==> src/rtl/gen_gamma_decoder_pkg.sv <==
// gen_gamma_pkg: shared constants, FIFO state enum and coded-word type for the gamma decoder
package gen_gamma_pkg;
  localparam int SIZE_DEF = 8;
  localparam int DEPTH_DEF = 4;
  typedef enum logic [1:0] {EMPTY, FILL, FULL} fifo_state_t;
  typedef logic [SIZE_DEF:0] coded_word_t;
endpackage

==> src/rtl/gen_gamma_decoder_if.sv <==
// gen_gamma_decoder_if: gamma, coded-word and output handshakes of the gamma decoder
// master drives gam_*/cod_* data+valid and out_ready; slave (the decoder) drives the rest
interface gen_gamma_decoder_if #(parameter int SIZE = 8);
  logic [SIZE-1:0] gam_data;
  logic gam_valid, gam_ready;
  logic [SIZE:0] cod_data;
  logic cod_valid, cod_ready;
  logic [SIZE-1:0] out_data;
  logic out_valid, out_ready;
  logic err;
  logic [15:0] err_cnt;
  modport master (
    output gam_data, gam_valid, cod_data, cod_valid, out_ready,
    input gam_ready, cod_ready, out_data, out_valid, err, err_cnt
  );
  modport slave (
    input gam_data, gam_valid, cod_data, cod_valid, out_ready,
    output gam_ready, cod_ready, out_data, out_valid, err, err_cnt
  );
endinterface

==> src/rtl/gen_gamma_decoder_fifo.sv <==
// gamma_fifo: DEPTH-entry gamma word FIFO with EMPTY/FILL/FULL state machine
// ports: clk, rst (sync, active-high), clr (sync flush), push/din, pop/dout, empty, full
module gamma_fifo
  import gen_gamma_pkg::*;
#(
  parameter int W = 8,
  parameter int DEPTH = 4
) (
  input  logic clk,
  input  logic rst,
  input  logic clr,
  input  logic push,
  input  logic pop,
  input  logic [W-1:0] din,
  output logic [W-1:0] dout,
  output logic empty,
  output logic full
);
  localparam int AW = $clog2(DEPTH);
  localparam int CW = AW + 1;
  logic [W-1:0] r_mem [DEPTH];
  logic [AW-1:0] r_wr, r_rd;
  logic [CW-1:0] r_cnt, w_cnt_nxt;
  fifo_state_t r_state, w_state_nxt;
  assign w_cnt_nxt = r_cnt + CW'(push) - CW'(pop);
  always_comb begin
    w_state_nxt = FILL;
    w_state_nxt = (w_cnt_nxt == '0) ? EMPTY : (w_cnt_nxt == CW'(DEPTH)) ? FULL : FILL;
  end
  always_ff @(posedge clk) begin
    if (rst || clr) begin
      r_state <= EMPTY;
      r_cnt <= '0;
      r_wr <= '0;
      r_rd <= '0;
    end else begin
      r_state <= w_state_nxt;
      r_cnt <= w_cnt_nxt;
      r_wr <= r_wr + AW'(push);
      r_rd <= r_rd + AW'(pop);
    end
  end
  always_ff @(posedge clk) begin
    if (push) r_mem[r_wr] <= din;
  end
  assign dout = r_mem[r_rd];
  assign empty = (r_state == EMPTY);
  assign full = (r_state == FULL);
endmodule

==> src/rtl/gen_gamma_decoder.sv <==
// gen_gamma_decoder: recovers plaintext as coded sum minus buffered gamma, with carry check
// ports: clk, res_n (sync, active-high reset), flush (sync clear), bus (slave modport of
// gen_gamma_decoder_if). Macro GEN_GAMMA_DECODER_CHECK_EN enables err / err_cnt.
module gen_gamma_decoder
  import gen_gamma_pkg::*;
#(
  parameter int SIZE = SIZE_DEF,
  parameter int DEPTH = DEPTH_DEF
) (
  input logic clk,
  input logic res_n,
  input logic flush,
  gen_gamma_decoder_if.slave bus
);
  logic w_empty, w_full, w_gam_xfer, w_cod_xfer, r_valid;
  logic [SIZE-1:0] w_g, w_sum, r_data;
  assign w_sum = bus.cod_data[SIZE-1:0];
  // readies are forced to their reset values combinationally while res_n is high
  assign bus.gam_ready = res_n | !w_full;
  assign bus.cod_ready = !res_n & !w_empty & (!r_valid | bus.out_ready);
  assign w_gam_xfer = bus.gam_valid & bus.gam_ready & !res_n & !flush;
  assign w_cod_xfer = bus.cod_valid & bus.cod_ready & !flush;
  gamma_fifo #(.W(SIZE), .DEPTH(DEPTH)) u_fifo (
    .clk(clk),
    .rst(res_n),
    .clr(flush),
    .push(w_gam_xfer),
    .pop(w_cod_xfer),
    .din(bus.gam_data),
    .dout(w_g),
    .empty(w_empty),
    .full(w_full)
  );
  always_ff @(posedge clk) begin
    if (res_n) begin
      r_valid <= 1'b0;
      r_data <= '0;
    end else if (flush) begin
      r_valid <= 1'b0;
    end else if (w_cod_xfer) begin
      r_valid <= 1'b1;
      r_data <= w_sum - w_g;
    end else if (bus.out_ready) begin
      r_valid <= 1'b0;
    end
  end
  assign bus.out_valid = r_valid;
  assign bus.out_data = r_data;
`ifdef GEN_GAMMA_DECODER_CHECK_EN
  logic r_err, w_err;
  logic [15:0] r_err_cnt;
  // carry must match the borrow of the subtraction for a consistent coded word
  assign w_err = bus.cod_data[SIZE] ^ (w_sum < w_g);
  always_ff @(posedge clk) begin
    if (res_n) begin
      r_err <= 1'b0;
      r_err_cnt <= '0;
    end else begin
      if (flush) r_err <= 1'b0;
      else if (w_cod_xfer) r_err <= w_err;
      if (w_cod_xfer && w_err && r_err_cnt != 16'hFFFF) r_err_cnt <= r_err_cnt + 16'd1;
    end
  end
  assign bus.err = r_err;
  assign bus.err_cnt = r_err_cnt;
`else
  assign bus.err = 1'b0;
  assign bus.err_cnt = '0;
`endif
endmodule

==> src/flat_wrapper.sv <==
// flat-port wrapper written by rule: the top's interface ports become plain ports
module gen_gamma_decoder_flat import gen_gamma_pkg::*;
#(
  parameter int SIZE = SIZE_DEF,
  parameter int DEPTH = DEPTH_DEF
)
  (clk, res_n, flush, bus_gam_data, bus_gam_valid, bus_cod_data, bus_cod_valid, bus_out_ready, bus_gam_ready, bus_cod_ready, bus_out_data, bus_out_valid, bus_err, bus_err_cnt);
  gen_gamma_decoder_if #(.SIZE(SIZE)) bus_i ();
  input logic clk;
  input logic res_n;
  input logic flush;
  input wire logic [$bits(bus_i.gam_data)-1:0] bus_gam_data;
  input wire logic [$bits(bus_i.gam_valid)-1:0] bus_gam_valid;
  input wire logic [$bits(bus_i.cod_data)-1:0] bus_cod_data;
  input wire logic [$bits(bus_i.cod_valid)-1:0] bus_cod_valid;
  input wire logic [$bits(bus_i.out_ready)-1:0] bus_out_ready;
  output wire logic [$bits(bus_i.gam_ready)-1:0] bus_gam_ready;
  output wire logic [$bits(bus_i.cod_ready)-1:0] bus_cod_ready;
  output wire logic [$bits(bus_i.out_data)-1:0] bus_out_data;
  output wire logic [$bits(bus_i.out_valid)-1:0] bus_out_valid;
  output wire logic [$bits(bus_i.err)-1:0] bus_err;
  output wire logic [$bits(bus_i.err_cnt)-1:0] bus_err_cnt;
  assign bus_i.gam_data = bus_gam_data;
  assign bus_i.gam_valid = bus_gam_valid;
  assign bus_i.cod_data = bus_cod_data;
  assign bus_i.cod_valid = bus_cod_valid;
  assign bus_i.out_ready = bus_out_ready;
  assign bus_gam_ready = bus_i.gam_ready;
  assign bus_cod_ready = bus_i.cod_ready;
  assign bus_out_data = bus_i.out_data;
  assign bus_out_valid = bus_i.out_valid;
  assign bus_err = bus_i.err;
  assign bus_err_cnt = bus_i.err_cnt;
  gen_gamma_decoder #(.SIZE(SIZE), .DEPTH(DEPTH)) u_core (.clk(clk), .res_n(res_n), .flush(flush), .bus(bus_i));
endmodule
==> config.mk <==
export PLATFORM = ihp-sg13g2
export DESIGN_NAME = gen_gamma_decoder_flat
export DESIGN_NICKNAME = d
export VERILOG_FILES = /design/src/rtl/gen_gamma_decoder_pkg.sv /design/src/rtl/gen_gamma_decoder_if.sv /design/src/rtl/gen_gamma_decoder_fifo.sv /design/src/rtl/gen_gamma_decoder.sv /design/src/flat_wrapper.sv
export SDC_FILE = /design/constraint.sdc
export NUM_CORES = 1
export LEC_CHECK = 0
export BUFFER_PORTS_ARGS = -buffer_cell sg13g2_buf_2
export CAP_MARGIN = 10
export CORE_UTILIZATION = 50
export CTS_CLUSTER_SIZE = 6
export DETAILED_ROUTE_END_ITERATION = 10
export GPL_ROUTABILITY_DRIVEN = 1
export PLACE_DENSITY_LB_ADDON = 0.08
export SETUP_SLACK_MARGIN = 0.2
export SLEW_MARGIN = 10
export SYNTH_ARGS = -nofsm -noshare
export SYNTH_HDL_FRONTEND = slang
export SYNTH_HIERARCHICAL = 1
export SYNTH_SLANG_ARGS = --single-unit
==> constraint.sdc <==
create_clock -name clk -period 1.7 [get_ports clk]
set_input_delay 0.255 -clock clk [delete_from_list [all_inputs] [get_ports clk]]
set_output_delay 0.255 -clock clk [all_outputs]
set_load 0.05 [all_outputs]
==> ihp-sg13g2_excerpts/config.mk <==
# From ihp-sg13g2/config.mk (excerpt)
# The design's config.mk overrides what is set with ?=.
export DONT_USE_CELLS += \
sg13g2_lgcp_1 \
sg13g2_sighold \
sg13g2_slgcp_1 \
sg13g2_dfrbp_2
export CORE_MARGIN ?= 17.5
export PLACE_DENSITY ?= 0.65
export MIN_ROUTING_LAYER    ?= Metal2
export MAX_ROUTING_LAYER    ?= Metal5
==> ihp-sg13g2_excerpts/tech.lef <==
# From ihp-sg13g2/lef/sg13g2_tech.lef (excerpt)
LAYER Metal1
  TYPE ROUTING ;
  DIRECTION HORIZONTAL ;
  PITCH 0.42 ;
  WIDTH 0.16 ;
END Metal1
LAYER Metal2
  TYPE ROUTING ;
  DIRECTION VERTICAL ;
  PITCH 0.48 ;
  WIDTH 0.20 ;
END Metal2
LAYER Metal3
  TYPE ROUTING ;
  DIRECTION HORIZONTAL ;
  PITCH 0.42 ;
  WIDTH 0.20 ;
END Metal3
LAYER Metal4
  TYPE ROUTING ;
  DIRECTION VERTICAL ;
  PITCH 0.48 ;
  WIDTH 0.20 ;
END Metal4
LAYER Metal5
  TYPE ROUTING ;
  DIRECTION HORIZONTAL ;
  PITCH 0.42 ;
  WIDTH 0.20 ;
END Metal5
# From ihp-sg13g2/lef/sg13g2_stdcell.lef (excerpt)
SITE CoreSite
  CLASS CORE ;
  SIZE 0.48 BY 3.78 ;
END CoreSite
==> ihp-sg13g2_excerpts/setRC.tcl <==
# From ihp-sg13g2/setRC.tcl (excerpt)
# Resistance in kohm and capacitance in pF, per um of wire. Final timing uses extracted values instead.
set_layer_rc -layer Metal2 -resistance 2.53519E-03 -capacitance 1.69121E-04
set_layer_rc -layer Metal3 -resistance 1.54329E-03 -capacitance 1.82832E-04
set_layer_rc -layer Metal4 -resistance 6.31424E-04 -capacitance 1.66454E-04
set_layer_rc -layer Metal5 -resistance 6.84051E-04 -capacitance 8.57431E-05
set_wire_rc -signal -resistance 2.07259E-03 -capacitance 1.73072E-04
set_wire_rc -clock -resistance 2.48603E-03 -capacitance 1.44812E-04
==> ihp-sg13g2_excerpts/cells.lib <==
/* Parts of the Liberty data used for synthesis and timing (excerpt, values as in the source).
   Cells: for some kinds of gate, the type with the most total area after synthesis of the first
   run. Some cells of the worst setup path after synthesis of the first run are included. Delay
   tables are given for some arcs of that path, cut to the rows and columns near its slews and
   loads. Where several tables fit an arc's edges, the slowest sets its delay; tables that set no
   delay on this path are left out. Other cells, attributes and tables are omitted. */
/* ihp-sg13g2/lib/sg13g2_stdcell_typ_1p20V_25C.lib */
library (sg13g2_stdcell_typ_1p20V_25C) {
  delay_model : table_lookup;
  capacitive_load_unit (1,pf);
  leakage_power_unit : "1pW";
  time_unit : "1ns";
  voltage_unit : "1V";
  input_threshold_pct_fall : 50;
  input_threshold_pct_rise : 50;
  nom_temperature : 25;
  nom_voltage : 1.2;
  output_threshold_pct_fall : 50;
  output_threshold_pct_rise : 50;
  slew_lower_threshold_pct_fall : 20;
  slew_lower_threshold_pct_rise : 20;
  slew_upper_threshold_pct_fall : 80;
  slew_upper_threshold_pct_rise : 80;
  operating_conditions (sg13g2_stdcell_typ_1p20V_25C) {
    process : 1;
    temperature : 25;
    voltage : 1.2;
  }
  lu_table_template (TIMING_DELAY_7x7ds1) {
    variable_1 : input_net_transition;
    variable_2 : total_output_net_capacitance;
  }
  cell (sg13g2_a21oi_2) {
    area : 14.5152;
    pin (Y) {
      direction : "output";
      function : "!((A1*A2)+B1)";
      timing () {
        related_pin : "A1";
        timing_sense : negative_unate;
        timing_type : combinational;
        cell_rise (TIMING_DELAY_7x7ds1) {
          index_1 ("0.0186, 0.0966, 0.174, 0.3294");
          index_2 ("0.001, 0.0468");
          values ( \
            "0.0426892, 0.17852", \
            "0.0672979, 0.210893", \
            "0.0802396, 0.238021", \
            "0.0951889, 0.285704" \
          );
        }
      }
    }
    pin (A1) {
      direction : "input";
      capacitance : 0.00581304;
      rise_capacitance : 0.00575811;
      fall_capacitance : 0.00586796;
    }
    pin (A2) {
      direction : "input";
      capacitance : 0.00608028;
      rise_capacitance : 0.00617136;
      fall_capacitance : 0.0059892;
    }
    pin (B1) {
      direction : "input";
      capacitance : 0.00564011;
      rise_capacitance : 0.00578165;
      fall_capacitance : 0.00549856;
    }
  }
  cell (sg13g2_buf_1) {
    area : 7.2576;
    cell_leakage_power : 110.317;
    pin (X) {
      direction : "output";
      function : "A";
    }
    pin (A) {
      direction : "input";
      capacitance : 0.00226339;
      rise_capacitance : 0.00229273;
      fall_capacitance : 0.00223405;
    }
  }
  cell (sg13g2_buf_2) {
    area : 9.072;
    pin (X) {
      direction : "output";
      function : "A";
      timing () {
        related_pin : "A";
        timing_sense : positive_unate;
        timing_type : combinational;
        cell_rise (TIMING_DELAY_7x7ds1) {
          index_1 ("0.0186, 0.0966");
          index_2 ("0.078, 0.1296");
          values ( \
            "0.169967, 0.241918", \
            "0.20844, 0.280341" \
          );
        }
      }
    }
    pin (A) {
      direction : "input";
      capacitance : 0.00261926;
      rise_capacitance : 0.002663;
      fall_capacitance : 0.00257552;
    }
  }
  cell (sg13g2_dfrbpq_1) {
    area : 48.9888;
    cell_leakage_power : 510.516;
    pin (Q) {
      direction : "output";
      function : "IQ";
      timing () {
        related_pin : "CLK";
        timing_sense : non_unate;
        timing_type : rising_edge;
        cell_rise (TIMING_DELAY_7x7ds1) {
          index_1 ("0.0186, 0.0966");
          index_2 ("0.001, 0.0234");
          values ( \
            "0.156312, 0.221556", \
            "0.193883, 0.259702" \
          );
        }
      }
    }
    pin (CLK) {
      direction : "input";
      capacitance : 0.00276968;
      rise_capacitance : 0.00296935;
      fall_capacitance : 0.00253673;
    }
    pin (D) {
      direction : "input";
      capacitance : 0.00141962;
      rise_capacitance : 0.00140953;
      fall_capacitance : 0.00142972;
    }
    pin (RESET_B) {
      direction : "input";
      capacitance : 0.00508666;
      rise_capacitance : 0.00509659;
      fall_capacitance : 0.00507838;
    }
    ff (IQ,IQN) {
      clear : "RESET_B'";
      clocked_on : "CLK";
      next_state : "D";
    }
  }
  cell (sg13g2_mux2_1) {
    area : 18.144;
    cell_leakage_power : 246.339;
    pin (X) {
      direction : "output";
      function : "(!S*A0)+(S*A1)";
      timing () {
        related_pin : "S";
        timing_sense : negative_unate;
        timing_type : combinational;
        when : "(A0 * !A1)";
        cell_fall (TIMING_DELAY_7x7ds1) {
          index_1 ("0.0966, 0.174");
          index_2 ("0.001, 0.0234, 0.039");
          values ( \
            "0.171992, 0.237997, 0.274246", \
            "0.193266, 0.259153, 0.295551" \
          );
        }
      }
    }
    pin (A0) {
      direction : "input";
      capacitance : 0.00278055;
      rise_capacitance : 0.00282301;
      fall_capacitance : 0.00273808;
    }
    pin (A1) {
      direction : "input";
      capacitance : 0.00288461;
      rise_capacitance : 0.0029269;
      fall_capacitance : 0.00284232;
    }
    pin (S) {
      direction : "input";
      capacitance : 0.00505031;
      rise_capacitance : 0.00509659;
      fall_capacitance : 0.00500403;
    }
  }
  cell (sg13g2_nor2b_2) {
    area : 12.7008;
    pin (Y) {
      direction : "output";
      function : "!(A+!B_N)";
      timing () {
        related_pin : "B_N";
        timing_sense : positive_unate;
        timing_type : combinational;
        cell_fall (TIMING_DELAY_7x7ds1) {
          index_1 ("0.0186, 0.0966, 0.174");
          index_2 ("0.001, 0.0468");
          values ( \
            "0.0700496, 0.129777", \
            "0.10684, 0.167617", \
            "0.131482, 0.193655" \
          );
        }
      }
    }
    pin (A) {
      direction : "input";
      capacitance : 0.00567165;
      rise_capacitance : 0.00582798;
      fall_capacitance : 0.00551533;
    }
    pin (B_N) {
      direction : "input";
      capacitance : 0.00268047;
      rise_capacitance : 0.00272502;
      fall_capacitance : 0.00263592;
    }
  }
  cell (sg13g2_xnor2_1) {
    area : 14.5152;
    cell_leakage_power : 194.767;
    pin (Y) {
      direction : "output";
      function : "!(A^B)";
    }
    pin (A) {
      direction : "input";
      capacitance : 0.00562179;
      rise_capacitance : 0.00565498;
      fall_capacitance : 0.0055886;
    }
    pin (B) {
      direction : "input";
      capacitance : 0.00508831;
      rise_capacitance : 0.00510961;
      fall_capacitance : 0.00506701;
    }
  }
}
### Cells and area after synthesis of the first run, for the excerpt's cell types

Instances and area
* dfrbpq_1: count 50, total area 2449.4 µm²
* mux2_1: count 37, total area 671.3 µm²
* buf_1: count 22, total area 159.7 µm²
* xnor2_1: count 10, total area 145.2 µm²
* a21oi_2: count 2, total area 29.0 µm²
* buf_2: count 3, total area 27.2 µm²
* nor2b_2: count 1, total area 12.7 µm²
* other types (26): count 136, total area 1496.8 µm²
* total: count 261, total area 4991.3 µm²

### Cell delays on the worst setup path before layout of the first run

OpenSTA, ideal clock, no wires.

* kind: register -> register
* clock arrival at the launching flip-flop: 0.0000 ns

Arc by arc
* dfrbpq_1: arc CLK->Q, edges rise->rise, slew at the input 0.0000 ns, fanout 1, load capacitance 0.0027 pF, cell delay 0.1522 ns, arrival at the output 0.1522 ns
* buf_2: arc A->X, edges rise->rise, slew at the input 0.0235 ns, fanout 10, load capacitance 0.0872 pF, cell delay 0.1853 ns, arrival at the output 0.3375 ns
* mux4_1: arc S0->X, edges rise->fall, slew at the input 0.1858 ns, fanout 2, load capacitance 0.0055 pF, cell delay 0.2787 ns, arrival at the output 0.6161 ns
* nor2b_2: arc B_N->Y, edges fall->fall, slew at the input 0.0481 ns, fanout 6, load capacitance 0.0207 pF, cell delay 0.1098 ns, arrival at the output 0.7259 ns
* o21ai_1: arc A2->Y, edges fall->rise, slew at the input 0.0499 ns, fanout 2, load capacitance 0.0064 pF, cell delay 0.1088 ns, arrival at the output 0.8348 ns
* a22oi_1: arc A1->Y, edges rise->fall, slew at the input 0.1025 ns, fanout 3, load capacitance 0.0137 pF, cell delay 0.1381 ns, arrival at the output 0.9729 ns
* a21oi_2: arc A1->Y, edges fall->rise, slew at the input 0.1126 ns, fanout 4, load capacitance 0.0168 pF, cell delay 0.1204 ns, arrival at the output 1.0932 ns
* mux2_1: arc S->X, edges rise->fall, slew at the input 0.0982 ns, fanout 1, load capacitance 0.0059 pF, cell delay 0.1868 ns, arrival at the output 1.2800 ns
* a21oi_2: arc A1->Y, edges fall->rise, slew at the input 0.0439 ns, fanout 1, load capacitance 0.0014 pF, cell delay 0.0519 ns, arrival at the output 1.3319 ns

* arrival time: 1.3319 ns
* required time: 1.5772 ns
* slack: 0.2452 ns

==> results by group, run 1 <==
Status
  – Status: finished, final reports clean

Drt
  – Remaining DRCs: 0
  – Vias/cell: around 5
  – Post-route ant nets: 0
  – First DRT Iteration DRCs: 89
  – Final WL: roughly 7.7 mm
  – Pre-antenna DRT Iters: 4
  – Mean routed wirelength per cell: 21.0 um
  – Total vias in the final route: about 1900

Logic synthesis
  – Synth warnings: 5
  – Synthesized area per cell: 19.1 um2
  – Most frequent cells after synthesis: dfrbpq_1 (50), mux2_1 (37), buf_1 (22)
  – Area fraction of the dominant cell type after synthesis: about 50%
  – Main synth FF type: dfrbpq_1
  – Post-synthesis sequential area ratio: between 40% and 50%
  – Synth area leader: dfrbpq_1
  – Post-Syn Area: ~5000 um2
  – Top-count cell post-synth: dfrbpq_1
  – Largest cells by area after synthesis: dfrbpq_1 (49%), mux2_1 (13%), mux4_1 (6.1%), buf_1 (3.2%), xnor2_1 (2.9%)
  – Synth unique cells: 33
  – Synthesized instance count: 261
  – Flip-flop and latch count after synthesis: 50

Worst setup path
  – CP dominant cell by count: a21oi_2
  – CP required: 1.81 ns
  – Crit path buffers/inverters: 0
  – RR Startpoint: u_core/u_fifo/r_rd[0]
  – Number of cells on the critical path: 7
  – Worst-path cell chain: mux4_1 -> nor2b_2 -> o21ai_1 -> a22oi_1 -> a21oi_2 -> mux2_1 -> a21oi_2
  – Crit-path leading delay family: compound AO/OA/AOI/OAI gates
  – Setup crit end kind: flop
  – Critical path endpoint: u_core/bus.out_data[6]
  – Reg2Reg Depth: 7
  – Crit path DAT: roughly 1.6 ns
  – Reg2reg end: u_core/bus.out_data[6]
  – Slowest-stage cell, CP: mux4_1
  – Worst Setup SP: u_core/u_fifo/r_rd[0]
  – Crit-path max cell delay: ~0.26 ns
  – Crit path kind: reg2reg
  – Startpoint Class: flop
  – Max Fanout on Critical Path: 6
  – Worst reg2reg setup slack: ~0.26 ns

Clock network
  – CTS Root Cell: buf_4
  – H-Tree Depth: 3
  – Clk pin slew, worst setup/hold paths: roughly 0.05 ns
  – Worst-skew pair later-pin latency: 0.23 ns
  – Clock Sinks: 50
  – CTS Buffer Depth: 2
  – CTS tree: done
  – CTS Buf Count: 9
  – Cts hold-fix bufs: 0

STA
  – Fin. Hold Viols: 0
  – Least-Margin Pin Slew: approximately 0.28 ns
  – Setup ws final: ~0.26 ns
  – F_max: about 0.70 GHz
  – Normalized max-slew margin: about nine tenths
  – Fin Setup TNS: 0 ns
  – Count of final setup violators: 0
  – Clock Skew: 0.00439 ns
  – Tcrit/Tclk final: between 80% and 90%
  – Final Hold Slack: 0.185 ns
  – Max-fanout violation count: 0
  – Slew Limit Fails: 0
  – RSZ-0062 raised after global routing: true
  – Minimum clock period: between 1 and 1.5 ns

Finish
  – FILL cells: 527
  – Non-Filler Instances: around 370
  – Final net count: approximately 380
  – Syn-to-layout area delta: 16.8%
  – Final Util: 59.7%
  – Ant diodes: 0
  – Ratio of cells with drive above 1 in the final layout: between 10% and 20%
  – Design Area, Final: 5830 um2

Global routing
  – Vias in the first global route: between 2000 and 2500
  – Largest net degree at the start of global routing: 9
  – Gr ovfl total: 0
  – Initial antenna violation count: 0
  – GRT Total Usage: under 10%
  – First-pass GRT wire length: about 12 mm

Pwr
  – Tot Pwr: 2.48 mW
  – Leakage: approximately 270 nW
  – Peak supply drop: about 4200 uV
  – P per Cell Area: between 400 and 500 nW/um2

Placement
  – PortBufs: 32
  – HPWL after detailed placement: 5.99 mm
  – Final GP Congestion: between 0.4 and 0.5
  – Post-Place Cells: approximately 350
  – DP Worst Slack: roughly 0.21 ns
  – Area after DPL: 5620 um2

Floorplanning
  – Row Count: 26
  – Floorplan Core Area: approximately 9800 um2
  – Die Y: approximately 130 um
  – TAP cells: 0
  – IO Count: between 50 and 60
  – Initial Util: 51.1%
  – Die Wd: around 130 um
  – Full die area: 18200 um2

Min path
  – Worst min-delay path category: in2reg
  – Min-delay src: flush

Run
  – Max Cap Violations: 0
worst reg2reg max path, stage delays in order (launching register included):
cell and delay [ns]:
dfrbpq_2 0.24, mux4_1 0.26, nor2b_2 0.13, o21ai_1 0.13
a22oi_1 0.16, a21oi_2 0.16, mux2_1 0.20, a21oi_2 0.05
cells in the final DEF, fill, tap and decap left out, types with 4 or more instances in the layout:
| master | netlist | final |
|---|---|---|
| a21oi_1 | 10 | 10 |
| and2_1 | 9 | 9 |
| buf_1 | 22 | 17 |
| buf_2 | 3 | 33 |
| buf_4 | 0 | 10 |
| dfrbpq_1 | 50 | 48 |
| inv_1 | 9 | 15 |
| mux2_1 | 37 | 37 |
| mux4_1 | 8 | 8 |
| nand2_1 | 10 | 10 |
| nand2b_1 | 9 | 9 |
| nand3_1 | 8 | 8 |
| nand4_1 | 4 | 4 |
| nor2_1 | 16 | 16 |
| nor2b_1 | 11 | 11 |
| nor3_1 | 7 | 7 |
| nor4_1 | 4 | 4 |
| o21ai_1 | 9 | 9 |
| tiehi | 2 | 50 |
| tielo | 1 | 17 |
| xnor2_1 | 10 | 10 |
cell type report:
type	instances	area, um2	share of cell area (%)
inverters	10	67.1	1.15
clock inverters	6	32.7	0.560
tie cells	67	486	8.34
clock buffers	9	131	2.24
flip-flops and latches	50	2450	42.1
multi-input cells	172	2220	38.1
repair buffers	51	437	7.50
state kept, by name, summed over array words and instances (netlist names):
register and count:
u_core/u_fifo/r_cnt 3, u_core/u_fifo/r_state 2, u_core/u_fifo/r_wr 2, u_core/u_fifo/r_mem 32, u_core/u_fifo/r_rd 2, u_core/bus.out_data 8, u_core/bus.out_valid 1
worst min-delay path by stage:
stage	to	cells past startpoint	slack [ns]
floorplan	u_core/u_fifo/r_mem[1][0]	1	0.30
global placement	u_core/bus.out_data[3]	2	0.28
detailed placement	u_core/bus.out_data[3]	2	0.29
CTS	u_core/bus.out_valid	2	0.18
global route	u_core/bus.out_valid	2	0.17
finish	u_core/bus.out_valid	2	0.19
per-layer routing:
layer | vias up | GRT usage (%) | wire [um] | share of wire, %
Metal1 | 1072 | - | - | -
Metal4 | 0 | 0 | 3 | 0.039
Metal3 | 2 | 9.59 | 3520 | 46
Metal2 | 783 | 14.6 | 4140 | 54
Metal5 | - | 0 | 0 | 0
timing repair:
action	in CTS	in global routing
endpoints found under the setup margin	2	4
pin swaps	1	5
gates resized for setup	0	3
setup buffers	0	5
cells by family after synthesis:
group | synth area share [%]
muxes | 19.6
AOI/OAI and AO/OA | 5.23
xor gates and xnor gates | 3.78
and+or+nand+nor | 15.9
DFF | 49.1
other | 0.436
buffers and inverters | 6.00
power by group:
group          internal, mW  total [mW]  switching, mW
combinational         0.158       0.335          0.177
sequential             1.66        1.68         0.0189
clock                 0.206       0.466          0.260
Note: power is estimated with default switching activity, not from simulation.
==> run 2: changes to the inputs <==
- clock period: 1.7 -> 1.4 ns (I/O delays scaled with it)
==> results by group, run 2 (same netlist as run 1, synthesis figures left out) <==
Placement
  – PortBufs: 32
  – Post-Place Cells: 360
  – HPWL after detailed placement: just over 6 mm
  – DP Worst Slack: -0.0149 ns
  – Area after DPL: ~5800 um2
  – Final GP Congestion: about 0.46

Min path
  – Hold Path Depth: 2
  – Worst min-delay path category: in2reg
  – Min-delay src: flush
  – Worst hold endpoint: u_core/bus.out_valid

Drt
  – Pre-antenna DRT Iters: 4
  – Mean routed wirelength per cell: around 20 um
  – Post-route ant nets: 0
  – Total vias in the final route: 1971
  – Remaining DRCs: 0
  – First DRT Iteration DRCs: 71
  – Vias/cell: 5.11
  – Final WL: between 7 and 8 mm

STA
  – Fin Setup TNS: 0 ns
  – Setup ws final: just over 0.05 ns
  – Tcrit/Tclk final: between 90% and 100%
  – Least-Margin Pin Slew: 0.164 ns
  – Minimum clock period: 1.35 ns
  – Final Hold Slack: roughly 0.15 ns
  – Count of final setup violators: 0
  – Fin. Hold Viols: 0
  – Clock Skew: roughly 0.0029 ns
  – RSZ-0062 raised after global routing: true
  – Slew Limit Fails: 0
  – F_max: 0.741 GHz
  – Normalized max-slew margin: 93.5%
  – Max-fanout violation count: 0

Finish
  – FILL cells: 515
  – Max reg flops: 32
  – Ratio of cells with drive above 1 in the final layout: ~17%
  – Non-Filler Instances: 386
  – Commonest cells after routing, fill and taps aside: tiehi (50), dfrbpq_1 (48), mux2_1 (37), buf_2 (36), buf_1 (29)
  – Biggest register: u_core/u_fifo/r_mem
  – Syn-to-layout area delta: 22.3%
  – Ant diodes: 0
  – Final Util: a little over three fifths
  – Final net count: 405
  – Design Area, Final: ~6100 um2
  – Most common cell after layout, fill and taps aside: tiehi

Run
  – Max Cap Violations: 0

Clock network
  – CTS Buf Count: 9
  – CTS Root Cell: buf_4
  – Clk pin slew, worst setup/hold paths: ~0.05 ns
  – CTS Buffer Depth: 2
  – H-Tree Depth: 3
  – CTS tree: done
  – Clock Sinks: 50
  – Worst-skew pair later-pin latency: around 0.23 ns
  – Cts hold-fix bufs: 0

Global routing
  – First-pass GRT wire length: 12.5 mm
  – Initial antenna violation count: 0
  – Vias in the first global route: 2092
  – Largest net degree at the start of global routing: 9
  – GRT Total Usage: 6.21%
  – Gr ovfl total: 0

Worst setup path
  – Crit path DAT: 1.46 ns
  – Max Fanout on Critical Path: 4
  – Crit path kind: reg2reg
  – Reg2Reg Depth: 8
  – Startpoint Class: flop
  – Worst reg2reg setup slack: roughly 0.051 ns
  – RR Startpoint: u_core/u_fifo/r_rd[0]
  – Setup crit end kind: flop
  – CP required: between 1.5 and 2 ns
  – Reg2reg end: u_core/bus.out_data[6]

Floorplanning
  – Full die area: roughly 18000 um2
  – Die Wd: roughly 130 um
  – Initial Util: 51.1%
  – Row Count: 26
  – Die Y: 135 um
  – IO Count: 51
  – Floorplan Core Area: between 9000 and 10000 um2
  – TAP cells: 0

Status
  – Status: finished, final reports clean

Pwr
  – Tot Pwr: between 3 and 4 mW
  – P per Cell Area: roughly 500 nW/um2
  – Leakage: around 260 nW
  – Peak supply drop: 3830 uV
-- run 2: cell count changes in the layout (fill, tap and decap cells not counted), moves of 2 or more --
cell and delta:
buf_1 +12, nor2b_2 +2, nor2b_1 -2, buf_2 +3, buf_8 +5
-- run 2: layout make-up --
| class | instances | area (um2) | share of cell area, % |
|---|---|---|---|
| clock buffers | 9 | 131 | 2.14 |
| inverters | 10 | 72.6 | 1.19 |
| tie cells | 67 | 486 | 7.96 |
| repair buffers | 72 | 684 | 11.2 |
| clock inverters | 6 | 32.7 | 0.535 |
| multi-input cells | 172 | 2250 | 36.8 |
| flip-flops and latches | 50 | 2450 | 40.2 |
-- run 2: what timing repair did --
item                                    4_1_cts  5_1_grt
setup buffers                                 3        8
pin swaps                                     2        9
endpoints found under the setup margin       30       36
resized for setup                             5       12
-- run 2: worst max path at each step --
stage                                  end                  start  slack [ns]  depth (start not counted)
floorplan           u_core/bus.out_data[6]  u_core/u_fifo/r_rd[0]        0.06                          8
CTS                 u_core/bus.out_data[6]  u_core/u_fifo/r_rd[0]        0.03                          8
detailed placement  u_core/bus.out_data[6]  u_core/u_fifo/r_rd[0]       -0.01                          8
global placement    u_core/bus.out_data[6]  u_core/u_fifo/r_rd[0]        0.04                          8
global route        u_core/bus.out_data[6]  u_core/u_fifo/r_rd[0]       -0.05                          8
finish              u_core/bus.out_data[6]  u_core/u_fifo/r_rd[0]        0.05                          8
-- run 2: power breakdown --
group,total (mW),switching [mW],internal (mW)
logic,0.449,0.227,0.222
registers,2.05,0.0260,2.02
clock network,0.558,0.308,0.250
-- run 2: per-layer routing --
layer   vias up  GRT usage, %  wire [um]
Metal4        0             0         85
Metal3       11          9.99       3640
Metal1     1114             -          -
Metal2      846          15.5       4150
Metal5        -             0          0
-- run 2: worst max-delay path, stage by stage (launching register included) --
cell and delay (ns):
dfrbpq_2 0.22, buf_8 0.09, mux4_1 0.23, nor2b_2 0.10, o21ai_1 0.10, a22oi_1 0.12, a21oi_2 0.13, mux2_1 0.19
a21oi_2 0.05
==> run 3: changes to the inputs <==
- clock period: 1.4 -> 1.6 ns (I/O delays scaled with it)
==> results by group, run 3 (same netlist as run 1, synthesis figures left out) <==
Floorplanning
  – IO Count: between 50 and 60
  – Initial Util: around half
  – Full die area: approximately 18000 um2
  – Row Count: 26
  – Die Y: roughly 130 um
  – TAP cells: 0
  – Floorplan Core Area: roughly 10000 um2
  – Die Wd: between 100 and 150 um

Worst setup path
  – RR Startpoint: u_core/u_fifo/r_rd[0]
  – Worst-path cell chain: mux4_1 -> nor2b_2 -> o21ai_1 -> a22oi_1 -> a21oi_2 -> mux2_1 -> a21oi_2
  – Crit-path max cell delay: 0.26 ns
  – Critical path endpoint: u_core/bus.out_data[6]
  – Startpoint Class: flop
  – Crit path kind: reg2reg
  – Worst Setup SP: u_core/u_fifo/r_rd[0]
  – Setup crit end kind: flop
  – Slowest-stage cell, CP: mux4_1
  – Max Fanout on Critical Path: 6
  – Number of cells on the critical path: 7
  – Crit path buffers/inverters: 0
  – Reg2reg end: u_core/bus.out_data[6]
  – Worst reg2reg setup slack: about 0.21 ns
  – CP required: about 1.7 ns
  – Crit-path leading delay family: multiplexers
  – Crit path DAT: 1.50 ns
  – CP dominant cell by count: a21oi_2
  – Reg2Reg Depth: 7

Global routing
  – Initial antenna violation count: 0
  – Largest net degree at the start of global routing: 9
  – Vias in the first global route: ~2100
  – First-pass GRT wire length: between 10 and 15 mm
  – GRT Total Usage: a little over 6%
  – Gr ovfl total: 0

Clock network
  – Worst-skew pair later-pin latency: roughly 0.23 ns
  – CTS tree: done
  – Clk pin slew, worst setup/hold paths: about 0.05 ns
  – CTS Buf Count: 9
  – CTS Buffer Depth: 2
  – H-Tree Depth: 3
  – CTS Root Cell: buf_4
  – Cts hold-fix bufs: 0
  – Clock Sinks: 50

Finish
  – Max reg flops: 32
  – Commonest cells after routing, fill and taps aside: tiehi (50), dfrbpq_1 (49), buf_2 (38), mux2_1 (37), tielo (17)
  – Final net count: between 300 and 400
  – Most common cell after layout, fill and taps aside: tiehi
  – Non-Filler Instances: 370
  – Ratio of cells with drive above 1 in the final layout: between 10% and 20%
  – Syn-to-layout area delta: 18.4%
  – Biggest register: u_core/u_fifo/r_mem
  – Final Util: between 60 and 70%
  – Ant diodes: 0
  – Design Area, Final: slightly below 6000 um2

STA
  – Setup ws final: 0.215 ns
  – Minimum clock period: approximately 1.4 ns
  – Final Hold Slack: roughly 0.16 ns
  – Slew Limit Fails: 0
  – RSZ-0062 raised after global routing: true
  – Least-Margin Pin Slew: between 0.15 and 0.2 ns
  – Fin. Hold Viols: 0
  – Count of final setup violators: 0
  – Fin Setup TNS: 0 ns
  – Clock Skew: just under 0.006 ns
  – F_max: around 0.72 GHz
  – Tcrit/Tclk final: between 80% and 90%
  – Max-fanout violation count: 0
  – Normalized max-slew margin: roughly 92%

Placement
  – HPWL after detailed placement: ~5.9 mm
  – DP Worst Slack: between 0.1 and 0.15 ns
  – Final GP Congestion: around 0.46
  – PortBufs: 32
  – Area after DPL: between 5000 and 6000 um2
  – Post-Place Cells: 346

Drt
  – Metal4 wire len: 78 um
  – Total vias in the final route: 1938
  – Vias/cell: about 5.2
  – Final WL: roughly 8 mm
  – Remaining DRCs: 0
  – First DRT Iteration DRCs: a little over 80
  – Metal2 Wirelength: around 3.9 mm
  – Mean routed wirelength per cell: between 20 and 25 um
  – WL Metal3: between 3 and 4 mm
  – Pre-antenna DRT Iters: 4
  – Post-route ant nets: 0

Run
  – Max Cap Violations: 0

Pwr
  – Tot Pwr: between 2 and 3 mW
  – P per Cell Area: around 450 nW/um2
  – Leakage: 268 nW
  – Peak supply drop: around 2700 uV

Min path
  – Min-delay src: res_n
  – Worst min-delay path category: in2reg

Status
  – Status: finished, final reports clean
-- run 3: cell types whose count changed in the layout (fill, tap and decap cells not counted), sizes merged --
cell | previous run | this run
buf | 81 | 65
-- run 3: metal layers --
metal	share of wire (%)	vias to the layer above	GRT usage, %
Metal1	-	1082	-
Metal2	50	841	14.3
Metal3	49	15	10.4
Metal4	1.0	0	0
Metal5	0	-	0
-- run 3: cell type report --
type                            count  area (um2)
Clock inverter                      6        32.7
Sequential cell                    50        2450
Multi-Input combinational cell    172        2230
Fill cell                         516        3860
Tie cell                           67         486
Timing Repair Buffer               56         515
Inverter                           10        67.1
Clock buffer                        9         131
-- run 3: timing repair --
item	4_1_cts	5_1_grt
setup buffers	3	6
pin swaps	1	4
endpoints found under the setup margin	4	15
gates resized for setup	2	2
-- run 3: worst reg2reg max path: cells and delay by family, from the launching register on --
kind	cells	stage delay (ns)
muxes	2	0.46
AOI/OAI and AO/OA	4	0.46
DFF	1	0.24
and+or+nand+nor	1	0.12
-- run 3: how the worst min path moves through the flow --
stage	endpoint	slack [ns]	cells after the start
2_1_floorplan	u_core/bus.out_data[1]	0.29	1
3_3_place_gp	u_core/bus.out_data[3]	0.28	2
3_5_place_dp	u_core/bus.out_data[3]	0.28	2
4_1_cts	u_core/bus.out_valid	0.15	2
5_1_grt	u_core/bus.out_valid	0.14	2
6_report	u_core/bus.out_valid	0.16	2
-- run 3: where the power goes --
part	switching [mW]	internal, mW
registers	0.0221	1.77
clock network	0.281	0.219
logic	0.192	0.175
